### src/rtl/alu_share_arbiter_pkg.sv
// Shared types and constants for the two-client ALU arbiter.
// The operation struct is sized by ALU_W, which must match the arbiter's N.
package alu_share_pkg;

    typedef enum logic [1:0] {
        IDLE = 2'd0,
        EXEC = 2'd1,
        RESP = 2'd2
    } arb_state_t;

    localparam logic [1:0] ALU_ADD = 2'b00;
    localparam logic [1:0] ALU_SUB = 2'b01;
    localparam logic [1:0] ALU_AND = 2'b10;
    localparam logic [1:0] ALU_OR  = 2'b11;

    localparam int ALU_W = 8;

    typedef struct packed {
        logic [1:0]       f;
        logic [ALU_W-1:0] a;
        logic [ALU_W-1:0] b;
        logic             id;
    } alu_op_t;

endpackage

### src/rtl/alu_share_arbiter_gen_alu.sv
// Combinational N-bit ALU: add, subtract, and, or.
// SUB computes a + ~b + 1, so co=1 means no borrow; logic ops clear co.
module gen_alu
    import alu_share_pkg::*;
#(
    parameter int N = 8
) (
    input  logic [1:0]   f_i,
    input  logic [N-1:0] a_i,
    input  logic [N-1:0] b_i,
    output logic [N-1:0] s_o,
    output logic         co_o
);

    logic [N:0] res;

    always_comb begin
        res = '0;
        unique case (f_i)
            ALU_ADD: res = {1'b0, a_i} + {1'b0, b_i};
            ALU_SUB: res = {1'b0, a_i} + {1'b0, ~b_i} + {{N{1'b0}}, 1'b1};
            ALU_AND: res = {1'b0, a_i & b_i};
            ALU_OR:  res = {1'b0, a_i | b_i};
            default: res = '0;
        endcase
    end

    assign s_o  = res[N-1:0];
    assign co_o = res[N];

endmodule

### src/rtl/alu_share_arbiter.sv
// Round-robin share of one gen_alu between two valid/ready requesters.
// One op in flight: accept in IDLE, compute in EXEC, hold the tagged result in RESP.
module alu_share_arbiter
    import alu_share_pkg::*;
#(
    parameter int N = ALU_W
) (
    input  logic         clk,
    input  logic         rst,
    input  logic         req0_valid,
    output logic         req0_ready,
    input  logic [1:0]   req0_f,
    input  logic [N-1:0] req0_a,
    input  logic [N-1:0] req0_b,
    input  logic         req1_valid,
    output logic         req1_ready,
    input  logic [1:0]   req1_f,
    input  logic [N-1:0] req1_a,
    input  logic [N-1:0] req1_b,
    output logic         rsp_valid,
    input  logic         rsp_ready,
    output logic         rsp_id,
    output logic [N-1:0] rsp_s,
    output logic         rsp_co
);

    arb_state_t   state_q, state_d;
    alu_op_t      op_q;
    logic         last_q;
    logic         rsp_valid_q;
    logic         rsp_id_q;
    logic [N-1:0] rsp_s_q;
    logic         rsp_co_q;

    logic         win_id;
    logic         accept;
    logic [N-1:0] alu_s;
    logic         alu_co;

    // On a tie the requester that did not win last time goes next.
    always_comb begin
        win_id     = (req0_valid && req1_valid) ? ~last_q : req1_valid;
        accept     = (state_q == IDLE) && !rst && (req0_valid || req1_valid);
        req0_ready = accept && !win_id;
        req1_ready = accept && win_id;

        state_d = state_q;
        unique case (state_q)
            IDLE:    if (accept) state_d = EXEC;
            EXEC:    state_d = RESP;
            RESP:    if (rsp_ready) state_d = IDLE;
            default: state_d = IDLE;
        endcase
    end

    always_ff @(posedge clk) begin
        if (rst) begin
            state_q     <= IDLE;
            op_q        <= '0;
            last_q      <= 1'b1;
            rsp_valid_q <= 1'b0;
            rsp_id_q    <= 1'b0;
            rsp_s_q     <= '0;
            rsp_co_q    <= 1'b0;
        end else begin
            state_q <= state_d;
            if (accept) begin
                op_q.f  <= win_id ? req1_f : req0_f;
                op_q.a  <= win_id ? req1_a : req0_a;
                op_q.b  <= win_id ? req1_b : req0_b;
                op_q.id <= win_id;
                last_q  <= win_id;
            end
            if (state_q == EXEC) begin
                rsp_valid_q <= 1'b1;
                rsp_id_q    <= op_q.id;
                rsp_s_q     <= alu_s;
                rsp_co_q    <= alu_co;
            end else if (state_q == RESP && rsp_ready) begin
                rsp_valid_q <= 1'b0;
            end
        end
    end

    gen_alu #(.N(N)) u_alu (
        .f_i  (op_q.f),
        .a_i  (op_q.a),
        .b_i  (op_q.b),
        .s_o  (alu_s),
        .co_o (alu_co)
    );

    assign rsp_valid = rsp_valid_q;
    assign rsp_id    = rsp_id_q;
    assign rsp_s     = rsp_s_q;
    assign rsp_co    = rsp_co_q;

    a_ready_only_idle: assert property (@(posedge clk) disable iff (rst)
        (state_q != IDLE) |-> !(req0_ready || req1_ready));

endmodule

### config.mk
export PLATFORM = asap7
export DESIGN_NAME = alu_share_arbiter
export DESIGN_NICKNAME = d
export VERILOG_FILES = /design/src/rtl/alu_share_arbiter_pkg.sv /design/src/rtl/alu_share_arbiter_gen_alu.sv /design/src/rtl/alu_share_arbiter.sv
export SDC_FILE = /design/constraint.sdc
export NUM_CORES = 1
export LEC_CHECK = 0
export BUFFER_PORTS_ARGS = -buffer_cell BUFx4_ASAP7_75t_R
export CAP_MARGIN = 15
export CORE_ASPECT_RATIO = 2
export CORE_UTILIZATION = 35
export CORNER = BC
export DETAILED_ROUTE_END_ITERATION = 8
export PLACE_DENSITY = 0.65
export SLEW_MARGIN = 20
export SYNTH_ARGS = -nofsm -noshare
export SYNTH_HDL_FRONTEND = slang
export SYNTH_HIERARCHICAL = 1
export SYNTH_MINIMUM_KEEP_SIZE = 0
export SYNTH_SLANG_ARGS = --single-unit
### constraint.sdc
# times in ps, capacitances in fF
create_clock -name clk -period 340 [get_ports clk]
set_input_delay 68 -clock clk [delete_from_list [all_inputs] [get_ports clk]]
set_output_delay 68 -clock clk [all_outputs]
set_load 5 [all_outputs]
### asap7_excerpts/config.mk
# Some lines of asap7/config.mk
# The design's config.mk overrides what is set with ?=.
export DONT_USE_CELLS          = *x1p*_ASAP7* *xp*_ASAP7*
export DONT_USE_CELLS          += SDF* ICG*
export IO_PLACER_H             ?= M4
export IO_PLACER_V             ?= M5
export MIN_ROUTING_LAYER       ?= M2
export MIN_CLK_ROUTING_LAYER   ?= M4
export MAX_ROUTING_LAYER       ?= M7
### asap7_excerpts/tech.lef
# Some lines of asap7/lef/asap7_tech_1x_201209.lef
LAYER M2
  TYPE ROUTING ;
  DIRECTION HORIZONTAL ;
  WIDTH 0.018 ;
  PITCH 0.045 0.036 ;
END M2
LAYER M3
  TYPE ROUTING ;
  DIRECTION VERTICAL ;
  PITCH 0.036 ;
  WIDTH 0.018 ;
END M3
LAYER M4
  TYPE ROUTING ;
  DIRECTION HORIZONTAL ;
  PITCH 0.048 ;
  WIDTH 0.024 ;
END M4
LAYER M5
  TYPE ROUTING ;
  DIRECTION VERTICAL ;
  PITCH 0.048 ;
  WIDTH 0.024 ;
END M5
LAYER M6
  TYPE ROUTING ;
  DIRECTION HORIZONTAL ;
  PITCH 0.064 ;
  WIDTH 0.032 ;
END M6
LAYER M7
  TYPE ROUTING ;
  DIRECTION VERTICAL ;
  PITCH 0.064 ;
  WIDTH 0.032 ;
  TYPE ROUTING ;
  DIRECTION VERTICAL ;
END M7
# Some lines of asap7/lef/asap7sc7p5t_28_R_1x_220121a.lef
SITE asap7sc7p5t
  CLASS CORE ;
  SIZE 0.054 BY 0.270 ;
END asap7sc7p5t
### asap7_excerpts/setRC.tcl
# Some lines of asap7/setRC.tcl
# kohm/um and fF/um, for estimates until the routed wires are extracted.
set_layer_rc -layer M2 -resistance 4.62311E-02 -capacitance 1.84542E-01
set_layer_rc -layer M3 -resistance 3.63251E-02 -capacitance 1.53955E-01
set_layer_rc -layer M4 -resistance 2.03083E-02 -capacitance 1.89434E-01
set_layer_rc -layer M5 -resistance 1.93005E-02 -capacitance 1.71593E-01
set_layer_rc -layer M6 -resistance 1.18619E-02 -capacitance 1.76146E-01
set_layer_rc -layer M7 -resistance 1.25311E-02 -capacitance 1.47030E-01
set_wire_rc -signal -resistance 3.23151E-02 -capacitance 1.73323E-01
set_wire_rc -clock -resistance 5.13971E-02 -capacitance 1.44549E-01
### asap7_excerpts/cells.lib
/* An excerpt, not the whole library; the values are those that the flow read. Cells: for some kinds
   of gate, the type with the most instances after synthesis of run 1. Some cells of the worst setup
   path after layout of run 1 are included. Some of that path's arcs have their delay table, with
   only the index points near the path's slews and loads. Where several tables fit an arc's edges,
   the slowest sets its delay; tables that set no delay on this path are left out. Further tables
   are examples, with their first few index points only. Units and nominal conditions, the same in
   each file, are given once. Other cells, attributes and tables are omitted. */
/* asap7/lib/NLDM/asap7sc7p5t_AO_RVT_FF_nldm_211120.lib.gz */
library (asap7sc7p5t_AO_RVT_FF_nldm_211120) {
  delay_model : table_lookup;
  capacitive_load_unit (1,ff);
  leakage_power_unit : "1pW";
  time_unit : "1ps";
  voltage_unit : "1V";
  nom_temperature : 0;
  nom_voltage : 0.77;
  operating_conditions (PVT_0P77V_0C) {
    process : 1;
    temperature : 0;
    voltage : 0.77;
  }
  lu_table_template (delay_template_7x7_x1) {
    variable_1 : input_net_transition;
    variable_2 : total_output_net_capacitance;
  }
  cell (AOI211x1_ASAP7_75t_R) {
    area : 0.17496;
    pin (Y) {
      direction : output;
      function : "(!A1 * !B * !C) + (!A2 * !B * !C)";
      timing () {
        related_pin : "B";
        timing_sense : negative_unate;
        timing_type : combinational;
        when : "(!A1 * A2 * !C)";
        cell_rise (delay_template_7x7_x1) {
          index_1 ("10, 20");
          index_2 ("0.72, 1.44");
          values ( \
            "10.4852, 13.2972", \
            "12.3582, 15.5187" \
          );
        }
      }
    }
    pin (A1) {
      direction : input;
      capacitance : 0.91577;
      rise_capacitance : 0.9071;
      fall_capacitance : 0.91577;
    }
    pin (A2) {
      direction : input;
      capacitance : 0.997;
      rise_capacitance : 0.981187;
      fall_capacitance : 0.997;
    }
    pin (B) {
      direction : input;
      capacitance : 0.975073;
      rise_capacitance : 0.958762;
      fall_capacitance : 0.975073;
    }
    pin (C) {
      direction : input;
      capacitance : 1.05968;
      rise_capacitance : 1.05968;
      fall_capacitance : 1.05803;
    }
  }
}
/* asap7/lib/NLDM/asap7sc7p5t_INVBUF_RVT_FF_nldm_220122.lib.gz */
library (asap7sc7p5t_INVBUF_RVT_FF_nldm_211120) {
  lu_table_template (delay_template_7x7_x1) {
    variable_1 : input_net_transition;
    variable_2 : total_output_net_capacitance;
  }
  power_lut_template (power_template_7x7_x1) {
    variable_1 : input_transition_time;
    variable_2 : total_output_net_capacitance;
  }
  cell (INVx1_ASAP7_75t_R) {
    area : 0.04374;
    leakage_power () {
      value : 32.6162;
    }
    pin (Y) {
      direction : output;
      function : "!A";
      timing () {
        related_pin : "A";
        timing_sense : negative_unate;
        timing_type : combinational;
        cell_fall (delay_template_7x7_x1) {
          index_1 ("10, 20, 40, 80, 160");
          index_2 ("0.72, 1.44, 2.88, 5.76");
          values ( \
            "5.91043, 7.93671, 11.3697, 17.9746", \
            "7.4414, 10.1602, 14.3589, 21.2492", \
            "9.35102, 13.0167, 18.6943, 27.2499", \
            "11.6061, 16.525, 24.021, 35.6269", \
            "14.0438, 20.6049, 30.6629, 45.8437" \
          );
        }
      }
      internal_power () {
        related_pin : "A";
        rise_power (power_template_7x7_x1) {
          index_1 ("5, 10");
          index_2 ("0.72, 1.44, 2.88");
          values ( \
            "0.156114, 0.160783, 0.164614", \
            "0.150311, 0.153121, 0.155965" \
          );
        }
      }
    }
    pin (A) {
      direction : input;
      capacitance : 0.683716;
      rise_capacitance : 0.683678;
      fall_capacitance : 0.683716;
    }
  }
}
/* asap7/lib/NLDM/asap7sc7p5t_OA_RVT_FF_nldm_211120.lib.gz */
library (asap7sc7p5t_OA_RVT_FF_nldm_211120) {
  lu_table_template (delay_template_7x7_x1) {
    variable_1 : input_net_transition;
    variable_2 : total_output_net_capacitance;
  }
  cell (OA211x2_ASAP7_75t_R) {
    area : 0.11664;
    leakage_power () {
      value : 109.87;
    }
    pin (Y) {
      direction : output;
      function : "(A1 * B * C) + (A2 * B * C)";
      timing () {
        related_pin : "A1";
        timing_sense : positive_unate;
        timing_type : combinational;
        cell_rise (delay_template_7x7_x1) {
          index_1 ("10, 20, 40");
          index_2 ("1.44, 2.88");
          values ( \
            "20.7787, 23.5675", \
            "23.5121, 26.3686", \
            "28.0014, 30.8976" \
          );
        }
      }
      timing () {
        related_pin : "A2";
        timing_sense : positive_unate;
        timing_type : combinational;
        cell_fall (delay_template_7x7_x1) {
          index_1 ("5, 10, 20");
          index_2 ("1.44, 2.88, 5.76");
          values ( \
            "22.2619, 25.0591, 29.6048", \
            "23.5575, 26.3436, 30.8953", \
            "26.6167, 29.4031, 33.9049" \
          );
        }
      }
    }
    pin (A1) {
      direction : input;
      capacitance : 0.541166;
      rise_capacitance : 0.536639;
      fall_capacitance : 0.541166;
    }
    pin (A2) {
      direction : input;
      capacitance : 0.570419;
      rise_capacitance : 0.570067;
      fall_capacitance : 0.570419;
    }
    pin (B) {
      direction : input;
      capacitance : 0.437017;
      rise_capacitance : 0.437017;
      fall_capacitance : 0.430291;
    }
    pin (C) {
      direction : input;
      capacitance : 0.447261;
      rise_capacitance : 0.447261;
      fall_capacitance : 0.439142;
    }
  }
}
/* asap7/lib/NLDM/asap7sc7p5t_SIMPLE_RVT_FF_nldm_211120.lib.gz */
library (asap7sc7p5t_SIMPLE_RVT_FF_nldm_250407) {
  lu_table_template (delay_template_7x7) {
    variable_1 : input_net_transition;
    variable_2 : total_output_net_capacitance;
  }
  cell (AND2x2_ASAP7_75t_R) {
    area : 0.08748;
    pin (Y) {
      direction : output;
      function : "(A * B)";
      timing () {
        related_pin : "A";
        timing_sense : positive_unate;
        timing_type : combinational;
        cell_fall (delay_template_7x7) {
          index_1 ("10, 20, 40");
          index_2 ("2.88, 5.76, 11.52");
          values ( \
            "18.7461, 22.5859, 29.5735", \
            "22.0731, 25.917, 32.9184", \
            "27.4386, 31.3662, 38.4146" \
          );
        }
      }
    }
    pin (A) {
      direction : input;
      capacitance : 0.565527;
      rise_capacitance : 0.565527;
      fall_capacitance : 0.554236;
    }
    pin (B) {
      direction : input;
      capacitance : 0.577011;
      rise_capacitance : 0.576139;
      fall_capacitance : 0.577011;
    }
  }
  cell (MAJx2_ASAP7_75t_R) {
    area : 0.13122;
    pin (Y) {
      direction : output;
      function : "(A * B) + (A * C) + (B * C)";
      timing () {
        related_pin : "C";
        timing_sense : positive_unate;
        timing_type : combinational;
        when : "(!A * B)";
        cell_fall (delay_template_7x7) {
          index_1 ("5, 10, 20, 40");
          index_2 ("1.44, 2.88");
          values ( \
            "19.4787, 22.0238", \
            "20.8327, 23.3755", \
            "23.2751, 25.8125", \
            "27.2151, 29.8201" \
          );
        }
      }
    }
    pin (A) {
      direction : input;
      capacitance : 0.660089;
      rise_capacitance : 0.660089;
      fall_capacitance : 0.659783;
    }
    pin (B) {
      direction : input;
      capacitance : 1.2507;
      rise_capacitance : 1.23965;
      fall_capacitance : 1.2507;
    }
    pin (C) {
      direction : input;
      capacitance : 1.07706;
      rise_capacitance : 1.07451;
      fall_capacitance : 1.07706;
    }
  }
}
/* asap7/lib/NLDM/asap7sc7p5t_SEQ_RVT_FF_nldm_220123.lib */
library (asap7sc7p5t_SEQ_RVT_FF_nldm_220123) {
  lu_table_template (delay_template_7x7) {
    variable_1 : input_net_transition;
    variable_2 : total_output_net_capacitance;
  }
  power_lut_template (passive_power_template_7x1) {
    variable_1 : input_transition_time;
  }
  cell (DFFHQNx1_ASAP7_75t_R) {
    area : 0.2916;
    leakage_power () {
      value : 150.698;
    }
    pin (QN) {
      direction : output;
      function : "IQN";
      timing () {
        related_pin : "CLK";
        timing_sense : non_unate;
        timing_type : rising_edge;
        cell_rise (delay_template_7x7) {
          index_1 ("5, 10, 20");
          index_2 ("0.72, 1.44");
          values ( \
            "33.7549, 37.0862", \
            "35.3278, 38.6193", \
            "37.8917, 41.225" \
          );
        }
      }
    }
    pin (CLK) {
      direction : input;
      capacitance : 0.52201;
      rise_capacitance : 0.517449;
      fall_capacitance : 0.52201;
      internal_power () {
        when : "(!D * !QN)";
        fall_power (passive_power_template_7x1) {
          index_1 ("5, 10, 20");
          values ( \
            "0.729938, 0.724046, 0.718802" \
          );
        }
      }
    }
    pin (D) {
      direction : input;
      capacitance : 0.62135;
      rise_capacitance : 0.62135;
      fall_capacitance : 0.619256;
    }
    ff (IQN,IQNN) {
      clocked_on : "CLK";
      next_state : "!D";
    }
  }
}
After elaboration in Yosys (flattened, before gate mapping)
Index checks and enable logic that the tools add are counted.

cells by class
  equality and inequality tests = 7
  reduce and logical (&&, ||, !) cells = 13
  $add $sub $neg = 3
  multiplexer cells = 10
  bitwise logic cells = 4

operator list
  kind                                           count
  one-hot mux 9 bit (4 select lines)             1
  adder 8 x 8 -> 9 bit                           2
  2-to-1 mux 8 bit                               2
  adder 9 x 1 -> 9 bit, second input constant    1
  bitwise AND 8 bit                              1
  NOT 8 bit                                      1
  OR 8 bit                                       1
  == test 2 bit, second input constant           3
  logical AND 1 bit                              6
  2-to-1 mux 2 bit                               3
  one-hot mux 2 bit (3 select lines)             1
  == test 2 x 1 -> 1 bit, second input constant  2
  zero test 2 bit                                2
  != test 2 bit, second input constant           2
  2-to-1 mux 1 bit                               3
  zero test 1 bit                                2
  AND reduction 2 bit                            1
  nonzero test 2 bit                             1
  logical OR 1 bit                               1
  NOT 1 bit                                      1

word-level totals
  logic and storage cells = 47
  register bits after elaboration = 33
  input bits = 41

Depth between registers and ports, before layout
Gate-level depths: netlist of run 1.

  depth in word-level cells = 5
  mapped depth = 12
  depth with buffers taken out = 12

By module
The synthesis of run 1 kept the hierarchy.

by module, submodules not included
  module             seq. area each (um^2)  cells each  times used  area an instance (um^2)
  alu_share_arbiter  9.623                  137         1           19.712
  gen_alu            0.000                  146         1           15.703

Worst setup path before layout of run 1
No wires, ideal clock.

  kind = register to register
  from = register op_q[9] (netlist bit)
  to = register rsp_s_q[7], in the netlist rsp_s[7]
  cell stages (with the launch flop) = 13
  period minus slack after synthesis = 266.8 ps
  setup slack = 73.2 ps
  library setup time = 15.2 ps
  path buffers = 0
  arrival = 251.7 ps
  cells stage by stage = DFFHQNx1 INVx1 AND2x2 FAx1 INVx1 FAx1 INVx1 MAJx2 MAJx2 MAJx2 OA211x2 AOI211x1 OA211x2

between the ends
  word-level cells in the longest chain between the ends = 3
  elaborated cells between the ends (all ways) = 4

RTL lines
  item                                  line                             RTL
  from (decl)                           alu_share_arbiter.sv:28          alu_op_t op_q;
  adder 8 x 8 -> 9 bit                  alu_share_arbiter_gen_alu.sv:21  ALU_SUB: res = {1'b0, a_i} + {1'b0, ~b_i} + {{N{1'b0}}, 1'b1};
  adder 9 x 1 -> 9 bit                  alu_share_arbiter_gen_alu.sv:21
  one-hot mux 9 bit (4 select lines) *  alu_share_arbiter_gen_alu.sv:19  unique case (f_i)
  net alu_s[7]                          alu_share_arbiter.sv:37          logic [N-1:0] alu_s;
  to (signal assigned)                  alu_share_arbiter.sv:77          rsp_s_q <= alu_s;
  to (decl)                             alu_share_arbiter.sv:32          logic [N-1:0] rsp_s_q;

The timed path passes the listed nets; every way through them passes the cells marked *.
A chain may end at the register's enable or synchronous reset.

Worst setup path after layout of run 1
Ends and elaborated chain as after synthesis.

Cells and area after synthesis of run 1, for the excerpt's cell types
cells by type
  library cell                   count  area of all instances (um^2)
  INVx1                          58     2.537
  DFFHQNx1                       33     9.623
  OA211x2                        21     2.449
  MAJx2                          16     2.100
  AND2x2                         14     1.225
  AOI211x1                       5      0.875
  types not in the excerpt (34)  136    16.607
  total                          283    35.415

Worst setup path after layout of run 1, arc by arc
With extracted wires. A load is pins plus wire; the timer also models wire resistance, so a delay can differ from the table's value at that load.

start of the path
  kind = register to register
  clock arrival at the launching flip-flop = 41.1 ps

arc by arc
  library cell  arc      edges       input wire delay (ps)  input transition (ps)  output load (fF)  cell delay (ps)
  DFFHQNx1      CLK->QN  rise->rise  0.0                    16.5                   0.79              37.3
  INVx1         A->Y     rise->fall  0.1                    12.8                   4.05              14.7
  AND2x2        A->Y     fall->fall  0.5                    23.3                   2.90              22.9
  FAx1          CI->CON  fall->rise  0.3                    11.2                   0.88              16.1
  INVx1         A->Y     rise->fall  0.1                    30.5                   2.88              16.5
  FAx1          CI->CON  fall->rise  0.2                    21.1                   1.49              22.5
  INVx1         A->Y     rise->fall  0.1                    40.8                   2.70              17.9
  MAJx2         C->Y     fall->fall  0.3                    23.0                   1.14              23.3
  MAJx2         C->Y     fall->fall  0.1                    9.2                    2.34              22.1
  MAJx2         C->Y     fall->fall  0.2                    12.5                   1.80              22.0
  OA211x2       A2->Y    fall->fall  0.1                    11.2                   1.03              23.1
  AOI211x1      B->Y     fall->rise  0.1                    10.0                   0.75              10.6
  OA211x2       A1->Y    rise->rise  0.1                    14.0                   0.65              20.3

at the end point
  arrival = 312.5 ps
  required time = 375.1 ps
  setup slack = 62.6 ps

==> flow_metrics.py, run 1 <==
metrics = {
    "run_status": {
        "run_status": "completed",
    },
    "final_layout": {
        "fin_util_pct": 43.0,
        "nets": 368,
        "area_delta_synth_final_pct": 20.5,
        "drive_above_1_share_pct": 47.4,
        "num_antenna_cells": 0,
    },
    "global_route": {
        "grt_max_degree": 20,
        "grt_pass1_wl_um": 1240,
        "grtUsageTotal_pct": 6.85,
        "overflow": 0,
        "grt_pass1_vias": 2672,
        "grtUsagem4_pct": 1.54,
        "globalRoutem3Util_pct": 17.1,
        "m2_usage_pct": 10.5,
        "grt_busiest_layer": "M3",
    },
    "synthesis": {
        "yosys.area_share.simple_pct": 12.9,
        "synth.area.top_cells": "DFFHQNx1, AO222x2, INVx1",
        "synth_compound_area_share_pct": 35.0,
        "yosysMostFrequentCell": "INVx1",
        "yosys.area_share.adder_pct": 7.66,
        "synth_area_um2": 35.4,
        "synth_xor_area_share_pct": 2.80,
        "synth_comb_area_leader": "compound AO/OA/AOI/OAI gates",
        "synth-main-ff-cell": "DFFHQNx1",
        "yosysTopAreaCell": "DFFHQNx1",
        "synth-seq-cells": 33,
        "ys_types": 40,
        "async_flop_share_pct": 0,
        "netlist_instances": 283,
        "synth_area_per_cell_um2": 0.125,
        "synth_top_area_share_pct": 27.2,
        "yosys_warnings": 33,
        "synth_common_cells": "INVx1, DFFHQNx1, OA211x2",
        "seq_area_frac_synth_pct": 27.2,
        "syn-num-nets": 327,
    },
    "power": {
        "power.density_nw_per_um2": 12300,
        "pwr-share-clk_pct": 22.8,
        "vdd.ir_drop.worst_mv": 2.20,
        "p_int_uw": 346,
        "p_sw_share_pct": 34.1,
        "p_leak_uw": 0.0267,
        "power.share.combinational_pct": 43.5,
        "seq_power_share_pct": 33.6,
        "switching_power_uw": 179,
    },
    "setup_path": {
        "critPathLaunchType": "flop",
        "critPathSlowestCell": "DFFHQNx1",
        "path_buf_inv": 3,
        "crit_type": "flop to flop",
        "cp_max_fo": 5,
        "crit_family": "adder cells",
        "worstPathRequired_ps": 375,
        "endpoint_kind": "flop",
        "cp.arrival_ps": 312,
        "r2r_slack_ps": 63,
        "crit_chain": "INVx1, AND2x2, FAx1, INVx1, FAx1, INVx1, MAJx2, MAJx2, MAJx2, OA211x2, AOI211x1, OA211x2",
        "max_stage_delay_ps": 37,
    },
    "clock_network": {
        "cts_tree": "built",
        "numCtsBuffers": 5,
        "cts_setup_buffers": 0,
        "path_clk_slew_ps": 17,
        "cts_resized": 0,
        "cts-hold-fix-buffers": 0,
        "cts-root-buf": "BUFx4",
        "clkLatencyLatePin_ps": 41,
        "clock-sinks": 33,
        "cts_buffer_depth": 2,
        "cts_htree_levels": 2,
    },
    "route": {
        "wl_m3_um": 478,
        "antenna_left": 0,
        "drt_pre_antenna_iters": 4,
        "via_per_inst": 6.31,
        "drt_wl_total_um": 790,
        "wl_m4_um": 35,
        "drc_errors": 0,
        "wl_per_cell_um": 1.84,
        "via_count": 2705,
        "drtIter0Drc": 40,
        "wl_m2_um": 226,
    },
    "sta": {
        "fmax_mhz": 3600,
        "fin_tns_setup_ps": 0,
        "post-route-min-period_ps": 277,
        "fin_hold_ws_ps": 40.6,
        "finalMaxSlewViolations": 0,
        "rsz0062_at_grt": "false",
        "clock_skew_ps": 2.20,
        "final-hold-violation-count": 0,
        "setup_viol": 0,
        "finalCritPeriodShare_pct": 81.6,
        "max_slew_margin_pct": 74.0,
        "worstMarginPinSlew_ps": 83.3,
    },
    "run": {
        "max_cap_violations": 0,
    },
    "die": {
        "die_w_um": 9.11,
        "fp.dieH_um": 16.2,
        "start_util_pct": 35.7,
        "core_area_um2": 99.3,
        "dieArea_um2": 148,
        "io_pins": 54,
        "rows": 52,
    },
    "placed_design": {
        "hpwl_um": 663,
        "io_buffer_count": 53,
        "gp_congestion": 0.495,
    },
    "hold_path": {
        "min_path_type": "input pin to flop",
    },
}
[kinds of logic after synthesis]
| logic type | Yosys count |
|---|---|
| AOI/OAI and AO/OA | 93 |
| xor gates and xnor gates | 6 |
| adders and majority gates | 19 |
| buffers and inverters | 82 |
| DFF | 33 |
| and+or+nand+nor | 50 |
[power by group through the flow]
| stage | clock, uW | combinational, uW | sequential [uW] |
|---|---|---|---|
| finish | 120 | 229 | 177 |
| floorplan | 0 | 195 | 180 |
| global placement | 0 | 227 | 182 |
| CTS | 122 | 229 | 177 |
| detailed placement | 0 | 229 | 182 |
| global route | 126 | 238 | 177 |
[worst paths after layout]
| kind | from | to | depth (start not counted) |
|---|---|---|---|
| max | op_q[9]$_SDFFE_PP0P_ | rsp_s[7]$_SDFFE_PP0P_ | 12 |
| min | rst | state_q[1]$_SDFFE_PP0P_ | 2 |
| max reg2reg | op_q[9]$_SDFFE_PP0P_ | rsp_s[7]$_SDFFE_PP0P_ | 12 |
| min reg2reg | op_q[0]$_SDFFE_PP0P_ | op_q[0]$_SDFFE_PP0P_ | 1 |
[layout make-up]
cell class | instances | area, um2
timing repair buffer | 57 | 5.76
inverter | 59 | 2.64
multi-input combinational | 168 | 20.7
fill | 510 | 56.6
clock buffer | 7 | 0.860
clock inverter | 1 | 0.102
sequential | 33 | 9.62
tap | 104 | 3.03
[stage by stage]
step	setup WS, ps	instances	area, um2	total power [uW]
final	62.6	429	42.7	525
after global routing	54.2	429	42.7	540
after floorplan	73.2	283	35.4	375
after CTS	63.1	429	42.7	527
after detailed placement	60.7	421	41.7	410
after global placement	63.4	421	41.7	409
[placed cells by master (no fill, tap or decap), types with 2 or more instances in the layout]
cell and instances:
NAND2x1 8, NOR2x1 4, BUFx3 4, XNOR2x1 2, OA31x2 2, XNOR2x2 2
OA21x2 2, OAI21x1 5, DFFHQNx1 33, OR3x1 8, FAx1 3, AO221x1 3
AND3x1 6, INVx1 58, INVx5 2, MAJx2 16, AO32x1 6, AO22x1 2
OR2x2 4, AOI21x1 6, AO222x2 18, AO21x1 17, XOR2x2 2, OA211x2 21
AOI211x1 5, OA22x2 2, BUFx4 58, AND2x2 14
[state kept, by name, summed over array words and instances (netlist names)]
register,count
last_q,1
state_q,2
op_q,19
rsp_co,1
rsp_id,1
rsp_valid,1
rsp_s,8
[metal layers]
| metal | vias up | share of wire (%) |
|---|---|---|
| M7 | - | 0 |
| M6 | 0 | 0 |
| M5 | 0 | 6.3 |
| M4 | 44 | 4.4 |
| M3 | 119 | 61 |
| M2 | 1464 | 29 |
| M1 | 1078 | - |
Power figures use the tool's default switching activity.
==> inputs of run 2 (changes only) <==
--- a/config.mk
+++ b/config.mk
@@ -5,13 +5,14 @@
 export SDC_FILE = /design/constraint.sdc
 export NUM_CORES = 1
 export LEC_CHECK = 0
+export ABC_AREA = 1
 export BUFFER_PORTS_ARGS = -buffer_cell BUFx4_ASAP7_75t_R
 export CAP_MARGIN = 15
 export CORE_ASPECT_RATIO = 2
 export CORE_UTILIZATION = 35
 export CORNER = BC
 export DETAILED_ROUTE_END_ITERATION = 8
-export PLACE_DENSITY = 0.65
+export PLACE_DENSITY = 0.66
 export SLEW_MARGIN = 20
 export SYNTH_ARGS = -nofsm -noshare
 export SYNTH_HDL_FRONTEND = slang
==> constraint.sdc (replaced) <==
# times in ps, capacitances in fF
create_clock -name clk -period 240 [get_ports clk]
set_input_delay 48 -clock clk [delete_from_list [all_inputs] [get_ports clk]]
set_output_delay 48 -clock clk [all_outputs]
set_load 5 [all_outputs]
==> run 2 against run 1 <==
- clock skew rose by 0.40 ps
- via count increased by 14%
- sequential power grew 35%
- synthesized cell count grew 47%
- total power is 45% higher
- first-iteration DRC count decreased by 28%
- clock-buffer cell count rose by 1
- flip-flop and latch count did not move
==> flow_metrics.py, run 2 <==
metrics = {
    "run_status": {
        "run_status": "completed",
    },
    "clock_network": {
        "cts_htree_levels": 2,
        "cts_resized": 0,
        "clkLatencyLatePin_ps": 42,
        "numCtsBuffers": 5,
        "clock-sinks": 33,
        "cts-root-buf": "BUFx4",
        "cts_buffer_depth": 2,
        "cts-hold-fix-buffers": 0,
        "cts_tree": "built",
        "path_clk_slew_ps": 16,
        "cts_setup_buffers": 0,
    },
    "setup_path": {
        "crit_type": "flop to flop",
        "cp_max_fo": 2,
        "r2r_slack_ps": 9,
        "endpoint_kind": "flop",
        "critPathLaunchType": "flop",
        "worstPathRequired_ps": 274,
        "cp.arrival_ps": 265,
    },
    "synthesis": {
        "async_flop_share_pct": 0,
        "syn-num-nets": 461,
        "synth-seq-cells": 33,
        "synth_common_cells": "INVx1, AOI21x1, NAND2x1",
        "netlist_instances": 417,
        "synth_area_um2": 44.3,
        "synth-main-ff-cell": "DFFHQNx1",
        "yosysTopAreaCell": "DFFHQNx1",
        "synth_area_per_cell_um2": 0.106,
        "yosysMostFrequentCell": "INVx1",
        "ys_types": 32,
        "synth_top_area_share_pct": 21.7,
        "synth.area.top_cells": "DFFHQNx1, AOI21x1, INVx1",
        "seq_area_frac_synth_pct": 21.7,
        "yosys_warnings": 33,
    },
    "power": {
        "total_power_uw": 761,
        "power.density_nw_per_um2": 14300,
        "p_leak_uw": 0.0328,
        "vdd.ir_drop.worst_mv": 3.68,
    },
    "global_route": {
        "grtUsageTotal_pct": 6.04,
        "grt_pass1_wl_um": 1380,
        "overflow": 0,
        "grt_max_degree": 21,
        "grt_pass1_vias": 3217,
    },
    "final_layout": {
        "stdcell_count": 588,
        "final_cell_mix": "INVx1, BUFx4, AOI21x1, NAND2x1, NOR2x1",
        "final_common_cell": "INVx1",
        "drive_above_1_share_pct": 28.8,
        "num_antenna_cells": 0,
        "largest-register": "op_q",
        "multiInputGateArea_um2": 27.9,
        "nets": 515,
        "area_delta_synth_final_pct": 20.5,
        "largest_reg_flops": 19,
        "n_fill_cell": 674,
        "regArea_um2": 9.62,
    },
    "die": {
        "die_w_um": 9.95,
        "core_area_um2": 123,
        "io_pins": 54,
        "rows": 58,
        "start_util_pct": 35.9,
        "fp.dieH_um": 17.9,
        "dieArea_um2": 178,
    },
    "sta": {
        "timing.final.ws_setup_ps": 8.77,
        "worstMarginPinSlew_ps": 84.0,
        "fin_hold_ws_ps": 17.7,
        "post-route-min-period_ps": 231,
        "clock_skew_ps": 2.60,
        "max_slew_margin_pct": 73.7,
        "rsz0062_at_grt": "false",
        "final-hold-violation-count": 0,
        "setup_viol": 0,
        "fmax_mhz": 4320,
        "finalCritPeriodShare_pct": 96.3,
        "finalMaxSlewViolations": 0,
        "fin_tns_setup_ps": 0,
    },
    "route": {
        "via_count": 3085,
        "antenna_left": 0,
        "wl_m2_um": 234,
        "drc_errors": 0,
        "wl_per_cell_um": 1.40,
        "drt_pre_antenna_iters": 3,
        "via_per_inst": 5.25,
        "wl_m3_um": 516,
        "wl_m4_um": 33,
        "drt_wl_total_um": 824,
        "drtIter0Drc": 29,
    },
    "run": {
        "max_cap_violations": 0,
    },
    "hold_path": {
        "min_path_type": "input pin to flop",
    },
    "placed_design": {
        "post-place-ws_ps": 6.24,
        "gp_congestion": 0.509,
        "dpl.cell_count": 580,
        "io_buffer_count": 53,
        "hpwl_um": 730,
    },
}
-- run 2: cell count changes after synthesis, sizes merged, moves of 8 or more --
cell,before,now
NOR2,4,48
OR3,9,1
AOI21,6,51
MAJ,16,1
XOR2,2,11
OAI21,5,32
OA211,21,5
AND2,15,6
NAND2,8,49
INV,59,108
OA21,2,22
AO222,18,0
-- run 2: stage by stage --
step | area (um2) | util (%)
5_1_grt | 53.3 | 43.2
3_5_place_dp | 52.3 | 42.3
3_3_place_gp | 52.3 | 42.3
2_1_floorplan | 44.3 | -
4_1_cts | 53.3 | 43.2
6_report | 53.3 | 43.2
-- run 2: final timing paths --
check                        from               endpoint  depth (start not counted)
max reg2reg  op_q[9]$_SDFFE_PP0P_  rsp_s[5]$_SDFFE_PP0P_                         12
max          op_q[9]$_SDFFE_PP0P_  rsp_s[5]$_SDFFE_PP0P_                         12
min reg2reg   rsp_id$_SDFFE_PP0P_    rsp_id$_SDFFE_PP0P_                          1
min                           rst   op_q[0]$_SDFFE_PP0P_                          2
-- run 2: power by group --
| group | internal, uW | switching (uW) | total (uW) |
|---|---|---|---|
| logic | 141 | 198 | 338 |
| clock network | 111 | 72.9 | 184 |
| registers | 233 | 6.43 | 239 |
-- run 2: cells by family after synthesis --
family | share of synthesized area [%]
AOI/OAI and AO/OA | 32.5
buffers and inverters | 15.2
DFF | 21.7
and+or+nand+nor | 24.2
xor gates and xnor gates | 4.74
adders and majority gates | 1.68
-- run 2: cell type report --
class / count / area share [%]
Tap cell: 116 / 6.34
Timing Repair Buffer: 66 / 12.3
Sequential cell: 33 / 18.0
Multi-Input combinational cell: 257 / 52.4
Clock buffer: 8 / 1.97
Inverter: 108 / 9.02
-- run 2: metal layers --
metal  vias to the layer above  share of wire, %  track usage [%]
M2                        1604                28             9.09
M5                           0               4.6             2.35
M4                          31               4.0             1.49
M6                           0                 0                0
M7                           -                 0                0
M3                          75                63             15.7
M1                        1375                 -                -
-- run 2: critical path, cell delays in order (launching register included) --
cell and delay, ps:
DFFHQNx1 37, INVx1 8, AND2x2 18, FAx1 21, INVx1 14, FAx1 25, INVx1 15, NAND2x1 16
AOI21x1 12, XOR2x2 26, AOI21x1 8, OAI21x1 6, OA21x2 17
==> inputs of run 3 (changes only) <==
--- a/config.mk
+++ b/config.mk
@@ -13,7 +13,7 @@
 export CORNER = BC
 export DETAILED_ROUTE_END_ITERATION = 8
 export PLACE_DENSITY = 0.66
-export SLEW_MARGIN = 20
+export SLEW_MARGIN = 0
 export SYNTH_ARGS = -nofsm -noshare
 export SYNTH_HDL_FRONTEND = slang
 export SYNTH_HIERARCHICAL = 1
==> constraint.sdc (replaced) <==
# times in ps, capacitances in fF
create_clock -name clk -period 240 [get_ports clk]
set_input_delay 36 -clock clk [delete_from_list [all_inputs] [get_ports clk]]
set_output_delay 36 -clock clk [all_outputs]
set_load 5 [all_outputs]
==> run 3 against run 2 <==
- hold slack improved by 0.27 ps
- global-route usage barely moved
- highest routed layer unchanged
- final cell count fell by 0.17%
- combinational power barely moved
- register-to-register slack barely moved
- non-clock buffer count fell by 1
- via count rose by 0.32%
- critical path depth did not move
==> flow_metrics.py, run 3 (synthesis gave the netlist of run 2 again) <==
metrics = {
    "route": {
        "via_per_inst": 5.27,
        "route.top_layer_used": "M5",
        "antenna_left": 0,
        "via_count": 3095,
        "wl_m3_um": 500,
        "wl_per_cell_um": 1.41,
        "drt_wl_total_um": 825,
        "drt_pre_antenna_iters": 2,
        "drtIter0Drc": 69,
        "drc_errors": 0,
        "wl_m2_um": 237,
        "wl_m4_um": 38,
    },
    "die": {
        "io_pins": 54,
        "die_w_um": 9.95,
        "core_area_um2": 123,
        "fp.dieH_um": 17.9,
        "dieArea_um2": 178,
        "rows": 58,
        "start_util_pct": 35.9,
    },
    "setup_path": {
        "critPathLaunchType": "flop",
        "worstPathRequired_ps": 275,
        "cp_max_fo": 2,
        "cp.arrival_ps": 265,
        "endpoint_kind": "flop",
        "crit_type": "flop to flop",
    },
    "final_layout": {
        "final_cell_mix": "INVx1, BUFx4, AOI21x1, NAND2x1, NOR2x1",
        "fin_util_pct": 42.9,
        "num_antenna_cells": 0,
        "largest-register": "op_q",
        "final_area_um2": 53.0,
        "nets": 514,
        "stdcell_count": 587,
        "final_common_cell": "INVx1",
        "largest_reg_flops": 19,
        "area_delta_synth_final_pct": 19.7,
        "drive_above_1_share_pct": 28.7,
    },
    "sta": {
        "finalMaxSlewViolations": 0,
        "fmax_mhz": 4340,
        "max_slew_margin_pct": 74.8,
        "setup_viol": 0,
        "worstMarginPinSlew_ps": 80.8,
        "final-hold-violation-count": 0,
        "clock_skew_ps": 1.84,
        "fin_tns_setup_ps": 0,
        "rsz0062_at_grt": "false",
        "post-route-min-period_ps": 230,
        "finalCritPeriodShare_pct": 95.9,
    },
    "global_route": {
        "grt_max_degree": 24,
        "grt_pass1_vias": 3210,
        "overflow": 0,
        "grt_pass1_wl_um": 1380,
        "grtUsageTotal_pct": 6.08,
    },
    "clock_network": {
        "cts_buffer_depth": 2,
        "numCtsBuffers": 5,
        "cts-hold-fix-buffers": 0,
        "cts_setup_buffers": 0,
        "path_clk_slew_ps": 16,
        "cts_resized": 0,
        "cts_tree": "built",
        "cts_htree_levels": 2,
        "clock-sinks": 33,
        "clkLatencyLatePin_ps": 41,
        "cts-root-buf": "BUFx4",
    },
    "power": {
        "p_leak_uw": 0.0324,
        "power.density_nw_per_um2": 13600,
        "total_power_uw": 718,
        "vdd.ir_drop.worst_mv": 3.10,
    },
    "run_status": {
        "run_status": "completed",
    },
    "placed_design": {
        "gp_congestion": 0.509,
        "hpwl_um": 731,
        "dpl.cell_count": 579,
        "io_buffer_count": 53,
        "dpl_cell_area_um2": 52.2,
    },
    "run": {
        "max_cap_violations": 0,
    },
    "hold_path": {
        "min_path_type": "input pin to flop",
    },
}
[run 3: changes by cell type in the layout (fill, tap and decap cells not counted), sizes merged]
cell	before	now
INV	108	109
BUF	74	72
[run 3: per-layer routing]
metal	track usage (%)	up-vias
M5	2.90	0
M7	0	-
M2	9.25	1593
M6	0	0
M3	15.2	94
M1	-	1373
M4	1.70	35
[run 3: worst paths after layout]
kind | from | to | slack [ps] | cells after the start
worst max-delay path | op_q[1]$_SDFFE_PP0P_ | rsp_s[5]$_SDFFE_PP0P_ | 10 | 12
worst min-delay path | rsp_ready | rsp_valid$_SDFFE_PP0P_ | 18 | 3
worst max register to register | op_q[1]$_SDFFE_PP0P_ | rsp_s[5]$_SDFFE_PP0P_ | 10 | 12
worst min register to register | rsp_id$_SDFFE_PP0P_ | rsp_id$_SDFFE_PP0P_ | 37 | 1
[run 3: worst max-delay path, cell delays in order (launching register included)]
cell      delay, ps
DFFHQNx1         38
INVx1             9
AND2x2           17
FAx1             21
INVx1            14
FAx1             24
INVx1            15
NAND2x1          16
AOI21x1          12
XOR2x2           26
AOI21x1           8
OAI21x1           6
OA21x2           17
[run 3: stage by stage]
stage               hold slack, ps  setup slack [ps]
finish                        17.9              9.72
global route                  16.4             0.904
CTS                           16.9              8.94
detailed placement            37.0              6.20
global placement              36.0              8.01
floorplan                     35.1              1.51
[run 3: area by class of cell]
class	instances	area, um2
clock inverter	1	0.0729
multi-input combinational	257	27.9
inverter	108	4.81
timing repair buffer	65	6.46
sequential	33	9.62
clock buffer	7	0.700
fill	680	70.5
tap	116	3.38
[run 3: report_power, final]
group	total [uW]	switching, uW	leakage [uW]	internal (uW)
registers	239	6.45	0.00536	233
logic	337	197	0.0265	140
clock network	141	73.9	0.000560	67.3
total	718	277	0.0324	440
